File: src/rtl/mem_read_streamer_if.sv
// rtl/mem_read_streamer_if.sv - command, memory read port and output stream bundle for mem_read_streamer (MEM_STREAM_STRIDE_EN adds stride)
`timescale 1ns/1ps
interface mem_read_streamer_if #(
  parameter int DEPTH    = 8,
  parameter int BIT_SIZE = 16
);
  logic                start;
  logic [DEPTH-1:0]    base_addr;
  logic [DEPTH:0]      length;
`ifdef MEM_STREAM_STRIDE_EN
  logic [DEPTH-1:0]    stride;
`endif
  logic [DEPTH-1:0]    read_addr;
  logic [BIT_SIZE-1:0] read_data;
  logic [BIT_SIZE-1:0] out_data;
  logic                out_valid;
  logic                out_ready;
  logic                out_last;
  logic                busy;
  logic                done;

  // master: command issuer, memory and downstream sink; slave: the streamer
  modport master (
`ifdef MEM_STREAM_STRIDE_EN
    output stride,
`endif
    output start, base_addr, length, read_data, out_ready,
    input  read_addr, out_data, out_valid, out_last, busy, done
  );

  modport slave (
`ifdef MEM_STREAM_STRIDE_EN
    input  stride,
`endif
    input  start, base_addr, length, read_data, out_ready,
    output read_addr, out_data, out_valid, out_last, busy, done
  );
endinterface

File: src/rtl/mem_read_streamer.sv
// rtl/mem_read_streamer.sv - walks a memory region and streams words with valid/ready/last
// Optional MEM_STREAM_STRIDE_EN: per-command address stride instead of a fixed +1 step.
`timescale 1ns/1ps
module mem_read_streamer #(
  parameter int DEPTH    = 8,
  parameter int BIT_SIZE = 16
) (
  input  logic               clk,
  input  logic               rst_n,
  mem_read_streamer_if.slave bus
);
  typedef enum logic [1:0] {IDLE = 2'd0, STREAM = 2'd1, FLUSH = 2'd2} state_t;

  state_t              state_q, state_d;
  logic [DEPTH-1:0]    addr_q, addr_d;
  logic [DEPTH:0]      rem_q, rem_d;
  logic [BIT_SIZE-1:0] data_q, data_d;
  logic                valid_q, valid_d;
  logic                last_q, last_d;
  logic                done_q, done_d;
  logic [DEPTH-1:0]    step;
  logic                load;

`ifdef MEM_STREAM_STRIDE_EN
  logic [DEPTH-1:0]    stride_q, stride_d;
  assign step = stride_q;
`else
  assign step = {{(DEPTH-1){1'b0}}, 1'b1};
`endif

  // The output stage may be refilled in the same cycle its word is accepted.
  assign load = (state_q == STREAM) && (rem_q != '0) && (!valid_q || bus.out_ready);

  always_comb begin
    state_d = state_q;
    addr_d  = addr_q;
    rem_d   = rem_q;
    data_d  = data_q;
    valid_d = valid_q;
    last_d  = last_q;
    done_d  = 1'b0;
`ifdef MEM_STREAM_STRIDE_EN
    stride_d = stride_q;
`endif
    case (state_q)
      IDLE: begin
        if (bus.start) begin
          if (bus.length != '0) begin
            addr_d  = bus.base_addr;
            rem_d   = bus.length;
            state_d = STREAM;
`ifdef MEM_STREAM_STRIDE_EN
            stride_d = bus.stride;
`endif
          end else begin
            done_d = 1'b1;
          end
        end
      end
      STREAM: begin
        if (load) begin
          data_d  = bus.read_data;
          valid_d = 1'b1;
          last_d  = (rem_q == {{DEPTH{1'b0}}, 1'b1});
          addr_d  = addr_q + step;
          rem_d   = rem_q - {{DEPTH{1'b0}}, 1'b1};
          if (rem_q == {{DEPTH{1'b0}}, 1'b1}) begin
            state_d = FLUSH;
          end
        end
      end
      FLUSH: begin
        if (valid_q && bus.out_ready) begin
          valid_d = 1'b0;
          last_d  = 1'b0;
          done_d  = 1'b1;
          state_d = IDLE;
        end
      end
      default: state_d = IDLE;
    endcase
  end

  always_ff @(posedge clk or negedge rst_n) begin
    if (!rst_n) begin
      state_q <= IDLE;
      addr_q  <= '0;
      rem_q   <= '0;
      data_q  <= '0;
      valid_q <= 1'b0;
      last_q  <= 1'b0;
      done_q  <= 1'b0;
`ifdef MEM_STREAM_STRIDE_EN
      stride_q <= '0;
`endif
    end else begin
      state_q <= state_d;
      addr_q  <= addr_d;
      rem_q   <= rem_d;
      data_q  <= data_d;
      valid_q <= valid_d;
      last_q  <= last_d;
      done_q  <= done_d;
`ifdef MEM_STREAM_STRIDE_EN
      stride_q <= stride_d;
`endif
    end
  end

  assign bus.read_addr = addr_q;
  assign bus.out_data  = data_q;
  assign bus.out_valid = valid_q;
  assign bus.out_last  = last_q;
  assign bus.busy      = (state_q != IDLE);
  assign bus.done      = done_q;
endmodule

File: src/flat_wrapper.sv
// flat-port wrapper written by rule: the top's interface ports become plain ports
module mem_read_streamer_flat 
#(
  parameter int DEPTH    = 8,
  parameter int BIT_SIZE = 16
)
  (clk, rst_n, bus_start, bus_base_addr, bus_length, bus_read_data, bus_out_ready, bus_read_addr, bus_out_data, bus_out_valid, bus_out_last, bus_busy, bus_done);
  mem_read_streamer_if #(.DEPTH(DEPTH), .BIT_SIZE(BIT_SIZE)) bus_i ();
  input  logic clk;
  input  logic rst_n;
  input wire logic [$bits(bus_i.start)-1:0] bus_start;
  input wire logic [$bits(bus_i.base_addr)-1:0] bus_base_addr;
  input wire logic [$bits(bus_i.length)-1:0] bus_length;
  input wire logic [$bits(bus_i.read_data)-1:0] bus_read_data;
  input wire logic [$bits(bus_i.out_ready)-1:0] bus_out_ready;
  output wire logic [$bits(bus_i.read_addr)-1:0] bus_read_addr;
  output wire logic [$bits(bus_i.out_data)-1:0] bus_out_data;
  output wire logic [$bits(bus_i.out_valid)-1:0] bus_out_valid;
  output wire logic [$bits(bus_i.out_last)-1:0] bus_out_last;
  output wire logic [$bits(bus_i.busy)-1:0] bus_busy;
  output wire logic [$bits(bus_i.done)-1:0] bus_done;
  assign bus_i.start = bus_start;
  assign bus_i.base_addr = bus_base_addr;
  assign bus_i.length = bus_length;
  assign bus_i.read_data = bus_read_data;
  assign bus_i.out_ready = bus_out_ready;
  assign bus_read_addr = bus_i.read_addr;
  assign bus_out_data = bus_i.out_data;
  assign bus_out_valid = bus_i.out_valid;
  assign bus_out_last = bus_i.out_last;
  assign bus_busy = bus_i.busy;
  assign bus_done = bus_i.done;
  mem_read_streamer #(.DEPTH(DEPTH), .BIT_SIZE(BIT_SIZE)) u_core (.clk(clk), .rst_n(rst_n), .bus(bus_i));
endmodule
File: config.mk
export PLATFORM = ihp-sg13g2
export DESIGN_NAME = mem_read_streamer_flat
export DESIGN_NICKNAME = d
export VERILOG_FILES = /design/src/rtl/mem_read_streamer_if.sv /design/src/rtl/mem_read_streamer.sv /design/src/flat_wrapper.sv
export SDC_FILE = /design/constraint.sdc
export NUM_CORES = 1
export LEC_CHECK = 0
export ABC_AREA = 1
export BUFFER_PORTS_ARGS = -buffer_cell sg13g2_buf_2
export CAP_MARGIN = 5
export CORE_UTILIZATION = 45
export CTS_CLUSTER_DIAMETER = 150
export DETAILED_ROUTE_END_ITERATION = 8
export PLACE_DENSITY = 0.74
export SLEW_MARGIN = 10
export SYNTH_ARGS = -nofsm -noshare
export SYNTH_HDL_FRONTEND = slang
export SYNTH_SLANG_ARGS = --single-unit
File: constraint.sdc
create_clock -name clk -period 2.12 [get_ports clk]
set_input_delay 0.106 -clock clk [delete_from_list [all_inputs] [get_ports clk]]
set_output_delay 0.106 -clock clk [all_outputs]
set_load 0.005 [all_outputs]
==> results of run 1 <==
tightest hold or removal path, stage by stage:
cell     delay (ns)
buf_2          0.06
inv_1          0.03
o21ai_1        0.05
through the flow:
step / total power [mW] / hold slack (ns) / instances / util [%]
after global routing: 3.12 / 0.0682 / 300 / 55.7
after global placement: 2.60 / 0.282 / 289 / 53.9
final: 2.93 / 0.0679 / 300 / 55.7
after detailed placement: 2.63 / 0.295 / 289 / 53.9
after floorplan: 2.33 / 0.203 / 218 / -
after CTS: 2.95 / 0.0619 / 300 / 55.7
synth_stat cells:
| library cell | instances |
|---|---|
| dfrbpq_1 | 38 |
| nand2_1 | 36 |
| o21ai_1 | 23 |
| nor2_1 | 20 |
| mux2_1 | 16 |
| inv_1 | 14 |
| a21oi_1 | 13 |
| nand3_1 | 10 |
| nor2b_1 | 10 |
| buf_8 | 5 |
| nand2_2 | 4 |
| xor2_1 | 4 |
| a21oi_2 | 3 |
| a22oi_1 | 3 |
| buf_1 | 3 |
| nand2b_1 | 3 |
| nor2_2 | 3 |
| nor2b_2 | 3 |
| nor3_1 | 2 |
| xnor2_1 | 2 |
| inv_2 | 1 |
| inv_4 | 1 |
| nand4_1 | 1 |
registers in the layout (all words and copies together) (netlist names):
register              flops
u_core.bus.out_last       1
u_core.bus.out_data      16
u_core.rem_q              9
u_core.bus.out_valid      1
u_core.bus.done           1
u_core.bus.read_addr      8
u_core.state_q            2
logic make-up after synthesis:
| logic type | synth area share, % |
|---|---|
| flip-flops | 51.2 |
| XOR/XNOR | 2.40 |
| AND/OR/NAND/NOR | 20.9 |
| AO/OA/AOI/OAI | 11.1 |
| buffers and inverters | 6.44 |
| multiplexers | 7.99 |
worst max path at each step:
| stage | slack, ns | cells past startpoint | to | from |
|---|---|---|---|---|
| 4_1_cts | 0.69 | 11 | u_core.bus.read_addr[2]$_DFFE_PN0P_ | u_core.rem_q[0]$_DFFE_PN0P_ |
| 3_5_place_dp | 0.71 | 11 | u_core.bus.read_addr[2]$_DFFE_PN0P_ | u_core.rem_q[0]$_DFFE_PN0P_ |
| 6_report | 0.70 | 11 | u_core.bus.read_addr[2]$_DFFE_PN0P_ | u_core.rem_q[0]$_DFFE_PN0P_ |
| 2_1_floorplan | 1.11 | 8 | u_core.bus.out_data[3]$_DFFE_PN0P_ | u_core.rem_q[0]$_DFFE_PN0P_ |
| 3_3_place_gp | 0.79 | 11 | u_core.bus.read_addr[1]$_DFFE_PN0P_ | u_core.rem_q[0]$_DFFE_PN0P_ |
| 5_1_grt | 0.51 | 11 | u_core.bus.read_addr[2]$_DFFE_PN0P_ | u_core.rem_q[0]$_DFFE_PN0P_ |
power by group:
part	switching, mW	total, mW	internal [mW]
logic	0.508	1.01	0.499
registers	0.166	1.61	1.45
clock network	0.154	0.313	0.158
total	0.828	2.93	2.10
final cells by class:
class / instances / area (um^2)
clock buffer: 9 / 131
clock inverter: 2 / 10.9
fill: 440 / 3440
inverter: 16 / 94.3
multi-input combinational: 156 / 1540
sequential: 38 / 1860
timing repair buffer: 79 / 689
per-layer routing:
metal | global-route usage [%] | wire [um] | vias up
Metal1 | - | - | 910
Metal5 | 0 | 0 | -
Metal3 | 10.8 | 3380 | 19
Metal2 | 14.1 | 3260 | 694
Metal4 | 0.153 | 105 | 0
==> results.tsv, run 1 <==
metric	value	unit
reg2reg_to	u_core.bus.read_addr[2]$_DFFE_PN0P_	
timing.critical_path.buf_inv	2	
grt_util_all_layers	6.17	%
hold_start	bus_start	
cts_tree	built	
layout.cells.most_common	buf_2	
routability_congestion_estimate	0.525	
max_slew_margin	87.5	%
detailedRoute.firstPassIterationCount	4	
yosysTopAreaCell	dfrbpq_1	
grt_setup_unrepaired	no	
worst_ir_drop_vdd	7.37	mV
start_kind	flip-flop	
synthesis.instances	218	
ant_cells	0	
worstRegToRegCells	11	
first_pass_grt_wire_length	10600	um
routed_wirelength	6740	um
worst-path-max-fanout	8	
tap_cells	0	
netlist_top_cells_area	dfrbpq_1, mux2_1, nand2_1	
dr_total_vias	1623	
ctsResizeCount	0	
crit_path_cell_trace	nor2_2 > nand2_2 > nor2b_2 > nand2_2 > a21oi_2 > nor2b_2 > nand2_2 > buf_1 > buf_1 > nand2_1 > o21ai_1	
floorplan.rows	23	
crit_required	2.21	ns
drt_iter0_markers	103	
drt-wirelength-per-cell	22.5	um
cts_root_buffer	buf_4	
postRouteAntennaNets	0	
cap_violations	0	
netlist_area_before_placement	3630	um^2
clock_path_buffers	2	
max_freq	0.703	GHz
timing.clock.skew	0.00293	ns
worst-setup-path-type	flip-flop to flip-flop	
synth_top_area_share	51.2	%
hold_path_sink	u_core.bus.done$_DFF_PN0_	
clock_net_sink_count	38	
timing.critical_path.arrival	1.52	ns
i_o_pin_count	65	
fin_crit	1.42	ns
synthDistinctLibCells	23	
power_leakage	239	nW
cts_hold_repair.buffers	0	
outcome	complete, no violations	
area_growth_from_synthesis_to_layout	19.0	%
final-max-slew-violation-count	0	
rrSetupSlack	0.70	ns
setup_viol_count_final	0	
syn_area_per_cell	16.7	um^2
fin_setup_tns	0	ns
whs_path_depth	3	
route.detailed.drc	0	
kind_of_path_behind_the_tightest_hold_check	input port to flip-flop	
yosysSeqAreaShare	51.2	%
initial_utilization	46.8	%
timing.critical_path.mode_cell	nand2_2	
cts_inserted_buffers	9	
synthesis.nets	255	
place.detailed.hpwl	5530	um
rr_startpoint	u_core.rem_q[0]$_DFFE_PN0P_	
routed_via_density	5.41	
layout.cells.most_common_list	buf_2, dfrbpq_1, nand2_1	
final_hold_viol_count	0	
final_nets	337	
grt_max_degree	9	
ys_warn_count	1	
clk_pin_slew_worst_setup_hold_paths	0.04	ns
cts-htree-levels	3	
share_of_layout_cells_above_drive_strength_1	29.3	%
critical-path-max-stage-delay	0.23	ns
floorplan.core_area	7760	um^2
finalWorstSetupSlack	0.698	ns
critical_path.endpoint_type	flip-flop	
timing.critical_path.max_delay_family	simple AND/OR/NAND/NOR gates	
worstMarginPinSlew	0.314	ns
instance_area_after_placement	4180	um^2
antenna_violations_before_repair	0	
die_h	125	um
postSynthRegisterBits	38	
power_density	678	nW/um^2
dieWidth	125	um
dpl_worst_slack	0.708	ns
clk-insertion-delay-late	0.22	ns
grt_overflow_total	0	
final_design_area_no_fill	4330	um^2
port_buffers	64	
crit_slowest_cell	dfrbpq_1	
pins_over_their_fanout_limit	0	
number_of_global_route_vias_before_repair	1762	
layout_worst_path_cycle_share	67.1	%
die_area	15600	um^2
post-cts-setup-buffers	0	
No activity file was read; power rests on OpenSTA's default activity.
==> inputs of run 2 (changes only) <==
--- a/config.mk
+++ b/config.mk
@@ -5,13 +5,13 @@
 export SDC_FILE = /design/constraint.sdc
 export NUM_CORES = 1
 export LEC_CHECK = 0
-export ABC_AREA = 1
+export ABC_AREA = 0
 export BUFFER_PORTS_ARGS = -buffer_cell sg13g2_buf_2
 export CAP_MARGIN = 5
 export CORE_UTILIZATION = 45
 export CTS_CLUSTER_DIAMETER = 150
 export DETAILED_ROUTE_END_ITERATION = 8
-export PLACE_DENSITY = 0.74
+export PLACE_DENSITY = 0.77
 export SLEW_MARGIN = 10
 export SYNTH_ARGS = -nofsm -noshare
 export SYNTH_HDL_FRONTEND = slang
==> constraint.sdc (replaced) <==
create_clock -name clk -period 1.3 [get_ports clk]
set_input_delay 0.065 -clock clk [delete_from_list [all_inputs] [get_ports clk]]
set_output_delay 0.065 -clock clk [all_outputs]
set_load 0.005 [all_outputs]
==> run 2 against run 1 <==
  * Register-to-register slack got worse by 0.62 ns
  * Clock power rose by 69%
  * Worst setup slack got worse by 0.62 ns
  * Cell count down 2.3%
  * Global-route usage is 0.70 points higher
  * Critical path depth shrank 5
  * Die area decreased by 1.6%
  * Critical path type unchanged
==> results.tsv, run 2 <==
metric	value	unit
finalWorstSetupSlack	0.0796	ns
route.detailed.drc	0	
fin_setup_tns	0	ns
max_slew_margin	90.4	%
outcome	complete, no violations	
kind_of_path_behind_the_tightest_hold_check	input port to flip-flop	
rr_startpoint	u_core.rem_q[2]$_DFFE_PN0P_	
crit_slowest_cell	dfrbpq_1	
layout.cells.most_common_list	buf_2, dfrbpq_1, o21ai_1	
path_depth	6	
netlist_top_cells_area	dfrbpq_1, mux2_1, o21ai_1	
tap_cells	0	
synth_top_flop_cell	dfrbpq_1	
hold_start	bus_read_data[13]	
layout.core_utilization	56.9	%
power_leakage	230	nW
clock_net_sink_count	38	
share_of_layout_cells_above_drive_strength_1	28.3	%
start_kind	flip-flop	
number_of_global_route_vias_before_repair	1841	
cap_violations	0	
drt-wirelength-per-cell	25.3	um
final_nets	330	
cts-htree-levels	3	
whs_path_depth	2	
routedLengthmetal2	4370	um
cts_tree	built	
dr_total_vias	1745	
reg2reg_to	u_core.rem_q[6]$_DFFE_PN0P_	
postRouteAntennaNets	0	
i_o_pin_count	65	
setup_viol_count_final	0	
dieWidth	124	um
yosys.cell_count.top_type	dfrbpq_1	
first_pass_grt_wire_length	11700	um
detailedRoute.firstPassIterationCount	4	
crit_path_cell_trace	nor4_2 > nand4_1 > and4_2 > buf_1 > o21ai_1 > a22oi_1	
grt_util_all_layers	6.87	%
worstMarginPinSlew	0.240	ns
worst-setup-path-type	flip-flop to flip-flop	
largest_reg_flops	16	
fin_crit	1.22	ns
timing.critical_path.arrival	1.32	ns
die_h	124	um
hold_path_sink	u_core.bus.out_data[13]$_DFFE_PN0P_	
synthesis.nets	236	
dpl_worst_slack	0.0142	ns
cts_root_buffer	buf_4	
power_density	784	nW/um^2
yosysTopAreaCell	dfrbpq_1	
timing.critical_path.max_delay_family	simple AND/OR/NAND/NOR gates	
clock_path_buffers	2	
yosysSeqAreaShare	52.4	%
max_freq	0.819	GHz
timing.clock.skew	0.00619	ns
synthesis.instances	199	
worst-path-max-fanout	8	
postSynthRegisterBits	38	
grt_max_degree	9	
final_hold_viol_count	0	
fin_total_pwr	3.43	mW
layout.cells.most_common	buf_2	
routability_congestion_estimate	0.498	
routed_wirelength	7410	um
antenna_violations_before_repair	0	
ant_cells	0	
area_growth_from_synthesis_to_layout	22.9	%
drt_iter0_markers	96	
pins_over_their_fanout_limit	0	
worst_ir_drop_vdd	7.77	mV
die_area	15300	um^2
routed_via_density	5.96	
timing.critical_path.buf_inv	1	
port_buffers	64	
crit_required	1.40	ns
critical-path-max-stage-delay	0.22	ns
synth_top_area_share	52.4	%
initial_utilization	46.3	%
layout_worst_path_cycle_share	93.9	%
floorplan.rows	23	
commonest_cells_in_the_netlist	dfrbpq_1, o21ai_1, mux2_1	
syn_area_per_cell	17.9	um^2
cts_inserted_buffers	9	
netlist_area_before_placement	3550	um^2
synthDistinctLibCells	27	
numPlacedInstances	277	
cts_hold_repair.buffers	0	
rrSetupSlack	0.08	ns
place.detailed.hpwl	5980	um
clk_pin_slew_worst_setup_hold_paths	0.04	ns
layoutNonFillerInstCount	293	
clk-insertion-delay-late	0.23	ns
wl_metal4	165	um
ys_warn_count	1	
final-max-slew-violation-count	0	
floorplan.core_area	7680	um^2
critical_path.endpoint_type	flip-flop	
worstRegToRegCells	6	
metal3WireLength	2880	um
grt_overflow_total	0	
[run 2: cell count changes in the layout (fill, tap and decap cells not counted), moves of 8 or more]
cell     previous run  this run
nor2_1             20         2
buf_1              15        24
nor2b_1            10         2
nand2_1            36        16
o21ai_1            23        34
a22oi_1             3        11
[run 2: how the worst max path moves through the flow]
stage | to | startpoint | slack (ns)
finish | u_core.rem_q[6]$_DFFE_PN0P_ | u_core.rem_q[2]$_DFFE_PN0P_ | 0.08
CTS | u_core.bus.read_addr[6]$_DFFE_PN0P_ | u_core.rem_q[2]$_DFFE_PN0P_ | 0.0003
global placement | u_core.rem_q[6]$_DFFE_PN0P_ | u_core.rem_q[2]$_DFFE_PN0P_ | 0.08
floorplan | u_core.bus.read_addr[1]$_DFFE_PN0P_ | u_core.state_q[0]$_DFFE_PN0P_ | 0.24
global route | u_core.rem_q[7]$_DFFE_PN0P_ | u_core.rem_q[2]$_DFFE_PN0P_ | -0.0008
detailed placement | u_core.bus.read_addr[6]$_DFFE_PN0P_ | u_core.rem_q[2]$_DFFE_PN0P_ | 0.01
[run 2: final cells by class]
class / count / area (um^2)
Multi-Input combinational cell: 136 / 1470
Fill cell: 431 / 3310
Inverter: 15 / 81.6
Clock inverter: 2 / 10.9
Clock buffer: 9 / 131
Sequential cell: 38 / 1860
Timing Repair Buffer: 93 / 816
[run 2: stage by stage]
step / cell area [um^2] / hold slack (ns)
after floorplan: 3550 / 0.162
after global placement: 4170 / 0.256
after detailed placement: 4170 / 0.259
after CTS: 4310 / 0.0181
after global routing: 4370 / 0.00652
final: 4370 / 0.0300
[run 2: cells by family (layout without fill, tap and decap cells)]
logic type,count (synthesis),count (layout),synth area share [%]
AO/OA/AOI/OAI,59,59,16.1
flip-flops,38,38,52.4
AND/OR/NAND/NOR,60,60,16.2
multiplexers,17,17,8.68
buffers and inverters,25,119,6.64
[run 2: timing repair]
item | 4_1_cts | 5_1_grt
setup buffers | 0 | 5
resized for setup | 0 | 3
endpoints found under the setup margin | 0 | 30
[run 2: power breakdown]
group          switching, mW  internal [mW]
registers              0.182           1.97
logic                  0.368          0.377
clock network          0.270          0.258
total                  0.820           2.61
[run 2: per-layer routing]
metal | track usage, % | up-vias | share of wire, %
Metal1 | - | 935 | -
Metal2 | 19.0 | 773 | 59
Metal3 | 9.54 | 37 | 39
Metal4 | 0.246 | 0 | 2.2
Metal5 | 0 | - | 0
==> inputs of run 3 (changes only) <==
--- a/config.mk
+++ b/config.mk
@@ -8,10 +8,9 @@
 export ABC_AREA = 0
 export BUFFER_PORTS_ARGS = -buffer_cell sg13g2_buf_2
 export CAP_MARGIN = 5
-export CORE_UTILIZATION = 45
-export CTS_CLUSTER_DIAMETER = 150
+export CORE_UTILIZATION = 30
 export DETAILED_ROUTE_END_ITERATION = 8
-export PLACE_DENSITY = 0.77
+export PLACE_DENSITY = 0.56
 export SLEW_MARGIN = 10
 export SYNTH_ARGS = -nofsm -noshare
 export SYNTH_HDL_FRONTEND = slang
==> run 3 against run 2 <==
  * Cell count decreased by 1.4%
  * First-iteration DRC count unchanged
  * Largest power group unchanged
  * Die area grew 35%
==> results.tsv, run 3 (synthesis gave the netlist of run 2 again) <==
metric	value	unit
dr_total_vias	1787	
timing.clock.skew	0.00482	ns
crit_required	1.41	ns
routedLengthmetal2	3430	um
layout.cells.most_common_list	buf_2, dfrbpq_1, o21ai_1	
clock_net_sink_count	38	
rr_startpoint	u_core.rem_q[2]$_DFFE_PN0P_	
floorplan.core_area	11500	um^2
outcome	complete, no violations	
cts-htree-levels	3	
metal3WireLength	4050	um
share_of_layout_cells_above_drive_strength_1	29.1	%
cap_violations	0	
cts_tree	built	
drt_iter0_markers	96	
place.detailed.hpwl	6150	um
clk-insertion-delay-late	0.22	ns
setup_viol_count_final	0	
die_h	144	um
hold_start	bus_start	
timing.critical_path.arrival	1.31	ns
tap_cells	0	
final-max-slew-violation-count	0	
worst-path-max-fanout	8	
antenna_violations_before_repair	0	
layout_worst_path_cycle_share	92.5	%
critical-path-max-stage-delay	0.22	ns
drt-wirelength-per-cell	26.5	um
dpl_worst_slack	0.0792	ns
layoutNonFillerInstCount	289	
worstMarginPinSlew	0.217	ns
i_o_pin_count	65	
fin_crit	1.20	ns
cts_root_buffer	buf_4	
worstRegToRegCells	6	
power_leakage	465	nW
fin_total_pwr	3.40	mW
routability_congestion_estimate	0.508	
grt_overflow_total	0	
cts_hold_repair.buffers	0	
clk_pin_slew_worst_setup_hold_paths	0.04	ns
die_area	20700	um^2
fin_setup_tns	0	ns
routed_via_density	6.18	
kind_of_path_behind_the_tightest_hold_check	input port to flip-flop	
floorplan.rows	28	
final_hold_viol_count	0	
routed_wirelength	7660	um
area_growth_from_synthesis_to_layout	21.9	%
grt_max_degree	9	
cts_inserted_buffers	9	
whs_path_depth	3	
grt_util_all_layers	5.04	%
first_pass_grt_wire_length	11400	um
worst-setup-path-type	flip-flop to flip-flop	
final_nets	326	
postRouteAntennaNets	0	
clock_path_buffers	2	
port_buffers	64	
numPlacedInstances	278	
initial_utilization	31.0	%
finalWorstSetupSlack	0.0981	ns
largest_reg_flops	16	
layout.cells.most_common	buf_2	
pins_over_their_fanout_limit	0	
hold_path_sink	u_core.bus.done$_DFF_PN0_	
instance_area_after_placement	4170	um^2
route.detailed.drc	0	
grt_setup_unrepaired	no	
reg2reg_to	u_core.rem_q[5]$_DFFE_PN0P_	
max_slew_margin	91.4	%
highest-signal-layer	Metal4	
max_freq	0.832	GHz
detailedRoute.firstPassIterationCount	4	
ant_cells	0	
crit_path_cell_trace	nor4_2 > nand4_1 > and4_2 > buf_1 > a21oi_1 > a21o_1	
final_design_area_no_fill	4330	um^2
wl_metal4	175	um
dieWidth	144	um
start_kind	flip-flop	
critical_path.endpoint_type	flip-flop	
worst_ir_drop_vdd	7.70	mV
power_density	784	nW/um^2
crit_slowest_cell	dfrbpq_1	
number_of_global_route_vias_before_repair	1865	
rrSetupSlack	0.1	ns
[run 3: changes by cell type in the layout (fill, tap and decap cells not counted), sizes merged]
cell  delta
buf      -4
[run 3: stage by stage]
stage | util [%] | hold slack [ns]
2_1_floorplan | - | 0.162
3_3_place_gp | 36.3 | 0.251
3_5_place_dp | 36.3 | 0.254
4_1_cts | 37.6 | 0.0139
5_1_grt | 37.8 | 0.0168
6_report | 37.8 | 0.0252
[run 3: per-layer routing]
metal	vias to the layer above	GRT usage, %
Metal1	926	-
Metal2	827	11.2
Metal3	34	9.14
Metal4	0	0
Metal5	-	0
[run 3: area by class of cell]
class                      count  area, um^2
clock buffer                   9         131
timing repair buffer          89         784
multi-input combinational    136        1470
clock inverter                 2        10.9
inverter                      15        81.6
sequential                    38        1860
fill                         751        7150
[run 3: what timing repair did]
action,CTS,global route
setup endpoints to repair,0,19
setup buffers,0,1
resized for setup,0,4
[run 3: worst max-delay path by stage]
stage | startpoint | cells past startpoint | endpoint
2_1_floorplan | u_core.state_q[0]$_DFFE_PN0P_ | 8 | u_core.bus.read_addr[1]$_DFFE_PN0P_
3_3_place_gp | u_core.rem_q[6]$_DFFE_PN0P_ | 6 | u_core.rem_q[5]$_DFFE_PN0P_
3_5_place_dp | u_core.rem_q[2]$_DFFE_PN0P_ | 6 | u_core.bus.read_addr[4]$_DFFE_PN0P_
4_1_cts | u_core.rem_q[2]$_DFFE_PN0P_ | 6 | u_core.bus.read_addr[6]$_DFFE_PN0P_
5_1_grt | u_core.state_q[0]$_DFFE_PN0P_ | 6 | u_core.bus.read_addr[4]$_DFFE_PN0P_
6_report | u_core.rem_q[2]$_DFFE_PN0P_ | 6 | u_core.rem_q[5]$_DFFE_PN0P_
[run 3: power breakdown]
group / internal [mW] / switching, mW
Combinational: 0.369 / 0.368
Clock: 0.258 / 0.254
Sequential: 1.97 / 0.178
[run 3: critical path, delay by kind of cell, from the launching register on]
family                 cells  cell delay (ns)
AND/OR/NAND/NOR            3             0.55
flip-flops                 1             0.22
AO/OA/AOI/OAI              2             0.16
buffers and inverters      1             0.15
